--- config.mk ---
export PLATFORM = asap7
export DESIGN_NAME = register_unit
export DESIGN_NICKNAME = d
export VERILOG_FILES = /design/src/rtl/register_unit.sv
export SDC_FILE = /design/constraint.sdc
export NUM_CORES = 1
export LEC_CHECK = 0
export ABC_AREA = 1
export BUFFER_PORTS_ARGS = -buffer_cell BUFx2_ASAP7_75t_R
export CAP_MARGIN = 20
export CORE_AREA = 1.2 1.2 9.4 9.6
export CORNER = BC
export DETAILED_ROUTE_END_ITERATION = 10
export DIE_AREA = 0 0 10.6 10.8
export GPL_TIMING_DRIVEN = 0
export PLACE_DENSITY_LB_ADDON = 0.15
export REMOVE_ABC_BUFFERS = 1
export SETUP_SLACK_MARGIN = 20.0
export SLEW_MARGIN = 20
export SYNTH_ARGS = -nofsm -noshare
export SYNTH_HDL_FRONTEND = slang
export SYNTH_SLANG_ARGS = --single-unit
--- constraint.sdc ---
# times in ps, capacitances in fF
create_clock -name clk -period 145 [get_ports clk]
set_input_delay 29 -clock clk [delete_from_list [all_inputs] [get_ports clk]]
set_output_delay 29 -clock clk [all_outputs]
set_load 1 [all_outputs]
--- src/rtl/register_unit.sv ---
// General-purpose WIDTH-bit storage register with write enable and synchronous
// active-low reset; data_out is driven straight from the storage flops.
module register_unit #(
  parameter int unsigned          WIDTH       = 32,
  parameter logic [WIDTH-1:0]     RESET_VALUE = '0
) (
  input  logic             clk,
  input  logic             rst,
  input  logic [WIDTH-1:0] data_in,
  input  logic             wr,
  output logic [WIDTH-1:0] data_out
);

  logic [WIDTH-1:0] data_q;
  logic [WIDTH-1:0] data_d;

  // Next-state: load on write, otherwise hold.
  always_comb begin
    data_d = data_q;
    if (wr) begin
      data_d = data_in;
    end else begin
      data_d = data_q;
    end
  end

  // Storage flops; reset wins over write at the same edge.
  always_ff @(posedge clk) begin
    if (!rst) begin
      data_q <= RESET_VALUE;
    end else begin
      data_q <= data_d;
    end
  end

  assign data_out = data_q;

endmodule

==> out/results.ini, run 1 <==
[critical_path]
crit_arrival_ps=98
required_ps=116
critPathMaxStageDelay_ps=38
path_cells=INVx1 -> BUFx3
cp-startpoint=data_out[28]
critPathTopFamily=flip-flops
crit_buf_inv=2
r2r_start=data_out[24]
critPathKind=register to output pin
start_kind=register
slowest_stage=DFFHQNx1
worst-path-max-fanout=2
worst_setup_path_end_kind=output pin

[layout]
fin_cells=326
fin_util_pct=51.9
drive_above_1_share_pct=62.4
largest_reg_flops=32
nets=303
antennaDiodeCount=0
finish.instance_area_um2=34.3
area_growth_pct=33.2

[synthesis]
synth_seq_cells=32
yosys.area.top_type=DFFHQNx1
syn_area_um2=25.7
synth-seq-area-share_pct=36.3
synth_comb_area_leader=simple AND/OR/NAND/NOR gates
netlist_instances=172
synth_top_cells_by_count=60 x NOR2x2, 32 x DFFHQNx1, 32 x INVx1, 32 x OAI21x1
synth_async_sr_flop_share_pct=0
synth_cell_type_count=9
ys_warn_count=1
synth-main-ff-cell=DFFHQNx1
synth_most_common_cell=NOR2x2
synthTopCellsByArea=DFFHQNx1 36%, NOR2x2 34%, OAI21x1 15%
yosys.area_share.simple_pct=35.4
synth-xor-area-share_pct=0
synth-compound-area-share_pct=14.5
synth_top_cell_area_share_pct=36.3
synth_adder_area_share_pct=0
syn_avg_cell_area_um2=0.150

[pwr]
power.density_nw_per_um2=21800
p_switching_uw=231
clock_power_share_pct=19.7
seqPwrFrac_pct=48.2
intPower_uw=516
p_leak_uw=0.0199
swShare_pct=30.9
peakVddDrop_mv=4.35
power_frac_comb_pct=32.1

[clocking]
cts_made_buffers=5
clock-sinks=32
cts.reportedPaths.clkPinSlew_ps=20
cts_root_buffer=BUFx2
cts_tree=done
cts_buffer_depth=2
htree_levels=2
hold_buffers=0
clkLatencyLatePin_ps=35

[timing]
finalSetupViolCount=0
fin_crit_ps=127
final_hold_viol_count=0
relSlewSlack_pct=63.2
min_period_over_period_pct=87.6
fin_skew_ps=0
rsz0062_at_grt=true
tightest_slew_ps=118
whs_ps=6.46
max_freq_ghz=7.88
setup_ws_ps=18.0
slew_violations=0

[placed_design]
place_ws_ps=-64.6
place_hpwl_um=295
dpl.cell_count=287
placed_cell_area_um2=30.3
port_buffers=66
place_congestion=0.502

[floorplan]
fp-row-count=30
coreArea_um2=66.0
die_w_um=10.6
start_util_pct=39.0
dieArea_um2=114
die_y_um=10.8
ioPinCount=67

[grt]
grt_pass1_vias=1647
grt_pass1_wl_um=691
grt.overflow.total=0
grt.total_usage_pct=4.84
grt_max_degree=35

[job]
max_cap_violations=0

[detailed_routing]
wl_per_cell_um=1.31
vias_per_cell=4.94
drt_pass1_iterations=2
ant_nets=0
num_vias=1612
drcViolationCount=0
routed_wirelength_um=428
drt_iter0_drc=4

[worst_hold_path]
hold_start=data_in[14]
hold_class=primary input to register

[outcome]
status=complete, no violations

## power groups by stage
stage / Clock [µW] / Combinational, µW / Sequential (µW)
after global placement: 0 / 199 / 371
final: 147 / 240 / 360
after global routing: 162 / 252 / 360
after floorplan: 0 / 110 / 371
after CTS: 154 / 232 / 360
after detailed placement: 0 / 200 / 372
## worst reg2reg max path, stage delays in order (launching register included)
cell	delay [ps]
DFFHQNx1	36
INVx1	11
BUFx3	14
BUFx3	11
OAI21x1	10
NOR2x2	9
## cell usage in the layout, fill, tap and decap left out
cell      count
BUFx2        37
BUFx3        66
BUFx4f        1
DFFHQNx1     32
INVx1        32
INVx11        2
NOR2x1        4
NOR2x2       60
OAI21x1      32
## per-layer routing
metal  GRT usage [%]  wire length, µm  part of all wire, %  up-vias
M6                 0                0                    0        0
M2              8.89              146                   34      795
M4              3.30               50                   12       45
M7                 0                0                    0        -
M1                 -                -                    -      692
M3              9.20              194                   45       80
M5              2.47               37                  8.6        0
## final cells by class
cell class / count / area, µm²
Fill cell: 374 / 31.8
Multi-Input combinational cell: 96 / 12.8
Sequential cell: 32 / 9.33
Timing Repair Buffer: 99 / 8.22
Tap cell: 60 / 1.75
Inverter: 33 / 1.59
Clock buffer: 5 / 0.365
Timing Repair inverter: 1 / 0.190
## worst paths after layout
check                       to  slack [ps]  depth (start not counted)
setup reg to reg  data_out[24]          49                          5
hold / removal    data_out[14]           6                          3
setup / recovery  data_out[28]          18                          2
hold reg to reg   data_out[13]          48                          3
## repair_timing
| item | CTS | global route |
|---|---|---|
| setup buffers | 22 | 11 |
| setup endpoints to repair | 64 | 51 |
| endpoints found under the hold margin | 0 | 0 |
| resized for setup | 37 | 4 |
| gates cloned | 1 | 0 |
## stage by stage
stage / TNS [ps] / total power, µW
2_1_floorplan: 0 / 481
3_3_place_gp: -1950 / 571
3_5_place_dp: -2004 / 571
4_1_cts: 0 / 746
5_1_grt: 0 / 774
6_report: 0 / 747
## logic make-up (layout without fill, tap and decap cells)
logic type      count (synthesis)  in the layout
flops                          32             32
simple gates                   64             64
compound gates                 32             32
buf+inv                        44            138
Power figures use the tool's default switching activity.
==> inputs of run 2 (changes only) <==
- ABC_AREA: 1 -> 0
- CORE_AREA: 1.2 1.2 9.4 9.6 -> 1.2 1.2 8.6 8.8
- DIE_AREA: 0 0 10.6 10.8 -> 0 0 9.8 10
==> out/results.ini, run 2 <==
[timing]
final_hold_viol_count=0
rsz0062_at_grt=true
tns_ps=0
fin_skew_ps=0
slew_violations=0
relSlewSlack_pct=50.9
finalSetupViolCount=0
setup_ws_ps=14.4
min_period_over_period_pct=90.1
tightest_slew_ps=157
fin_crit_ps=131
max_freq_ghz=7.66

[critical_path]
r2r_start=data_out[1]
crit_arrival_ps=102
worst-path-max-fanout=2
required_ps=116
start_kind=register
worst_setup_path_end_kind=output pin
cp-startpoint=data_out[18]
critPathKind=register to output pin
rrSetupSlack_ps=47

[worst_hold_path]
hold_start=data_in[24]
hold_class=primary input to register

[placed_design]
place_hpwl_um=262
placed_cell_area_um2=26.0
port_buffers=66
place_ws_ps=-38.2
dpl.cell_count=280
place_congestion=0.508

[pwr]
power.density_nw_per_um2=23600
p_total_uw=705
p_leak_uw=0.0205
peakVddDrop_mv=4.16

[synthesis]
syn_area_um2=20.8
synthTopCellsByArea=DFFHQNx1 45%, OA21x2 16%, AND2x2 13%
syn_avg_cell_area_um2=0.123
ys_warn_count=1
netlist_instances=170
synth_top_cells_by_count=32 x AND2x2, 32 x DFFHQNx1, 32 x INVx1, 32 x NOR2x1, 32 x OA21x2
synth_cell_type_count=7
synth_top_cell_area_share_pct=44.8
synth-main-ff-cell=DFFHQNx1
synth-seq-area-share_pct=44.8
yosys.area.top_type=DFFHQNx1
synth_async_sr_flop_share_pct=0
synth_seq_cells=32

[layout]
layout_commonest_cell=BUFx3
finish.instance_area_um2=29.9
antennaDiodeCount=0
nets=300
seq_area_um2=9.33
largest_reg_flops=32
layout_common_cells=65 x BUFx3, 40 x BUFx2
fin_cells=320
area_growth_pct=43.5
drive_above_1_share_pct=63.9
n_fill_cell=328
multiInputGateArea_um2=8.86

[grt]
grt_max_degree=65
grt.total_usage_pct=5.12
grt_pass1_wl_um=641
grt_pass1_vias=1586
grt.overflow.total=0

[floorplan]
fp-row-count=27
coreArea_um2=53.5
start_util_pct=38.9
die_y_um=10
ioPinCount=67
dieArea_um2=98.0
die_w_um=9.80

[detailed_routing]
routed_wirelength_um=384
drt_pass1_iterations=2
num_vias=1515
vias_per_cell=4.73
wl_per_cell_um=1.20
ant_nets=0
drcViolationCount=0
drt_iter0_drc=44

[job]
max_cap_violations=0

[outcome]
status=complete, no violations

[clocking]
cts.reportedPaths.clkPinSlew_ps=22
htree_levels=2
cts_buffer_depth=2
cts_tree=done
clock-sinks=32
cts_root_buffer=BUFx2
clkLatencyLatePin_ps=36
cts_made_buffers=5
hold_buffers=0

run 2: repair_timing:
action                     4_1_cts  5_1_grt
setup endpoints to repair       64       32
cloned                           0        0
setup buffers                   25        7
pin swaps                        0        0
gates resized for setup         33        0
run 2: where the power goes:
part / total [µW] / internal, µW / switching, µW / leakage [µW]
clock network: 191 / 80.4 / 110 / 0.000391
logic: 154 / 98.8 / 55.2 / 0.0149
registers: 360 / 350 / 10.4 / 0.00518
run 2: path summary, 6_finish.rpt:
check | to | cells past startpoint
setup / recovery | data_out[18] | 2
hold / removal | data_out[24] | 3
setup reg to reg | data_out[1] | 4
hold reg to reg | data_out[18] | 2
run 2: critical path, cell delays in order (launching register included):
cell      delay (ps)
DFFHQNx1          44
INVx1              8
BUFx3             13
run 2: per-layer routing:
layer	up-vias	wire length [µm]	track usage [%]
M1	689	-	-
M2	702	162	10.6
M3	83	139	7.87
M4	41	40	3.35
M5	0	42	3.85
M6	0	0	0
M7	-	0	0
run 2: metrics by stage:
| stage | hold WS (ps) | util [%] |
|---|---|---|
| floorplan | 29.2 | - |
| global placement | 49.0 | 48.5 |
| detailed placement | 48.9 | 48.5 |
| CTS | 15.4 | 54.7 |
| global route | 13.5 | 55.8 |
| finish | 16.6 | 55.8 |
run 2: layout make-up:
class                      count  share of cell area [%]
tap                           54                    5.27
timing repair buffer          98                    27.1
clock buffer                   8                    2.10
sequential                    32                    31.2
multi-input combinational     96                    29.7
inverter                      32                    4.68
run 2: logic make-up (layout without fill, tap and decap cells):
kind of cell	count (synthesis)	in the layout	synth area share [%]
simple gates	64	64	26.9
flops	32	32	44.8
compound gates	32	32	15.7
buf+inv	42	138	12.7
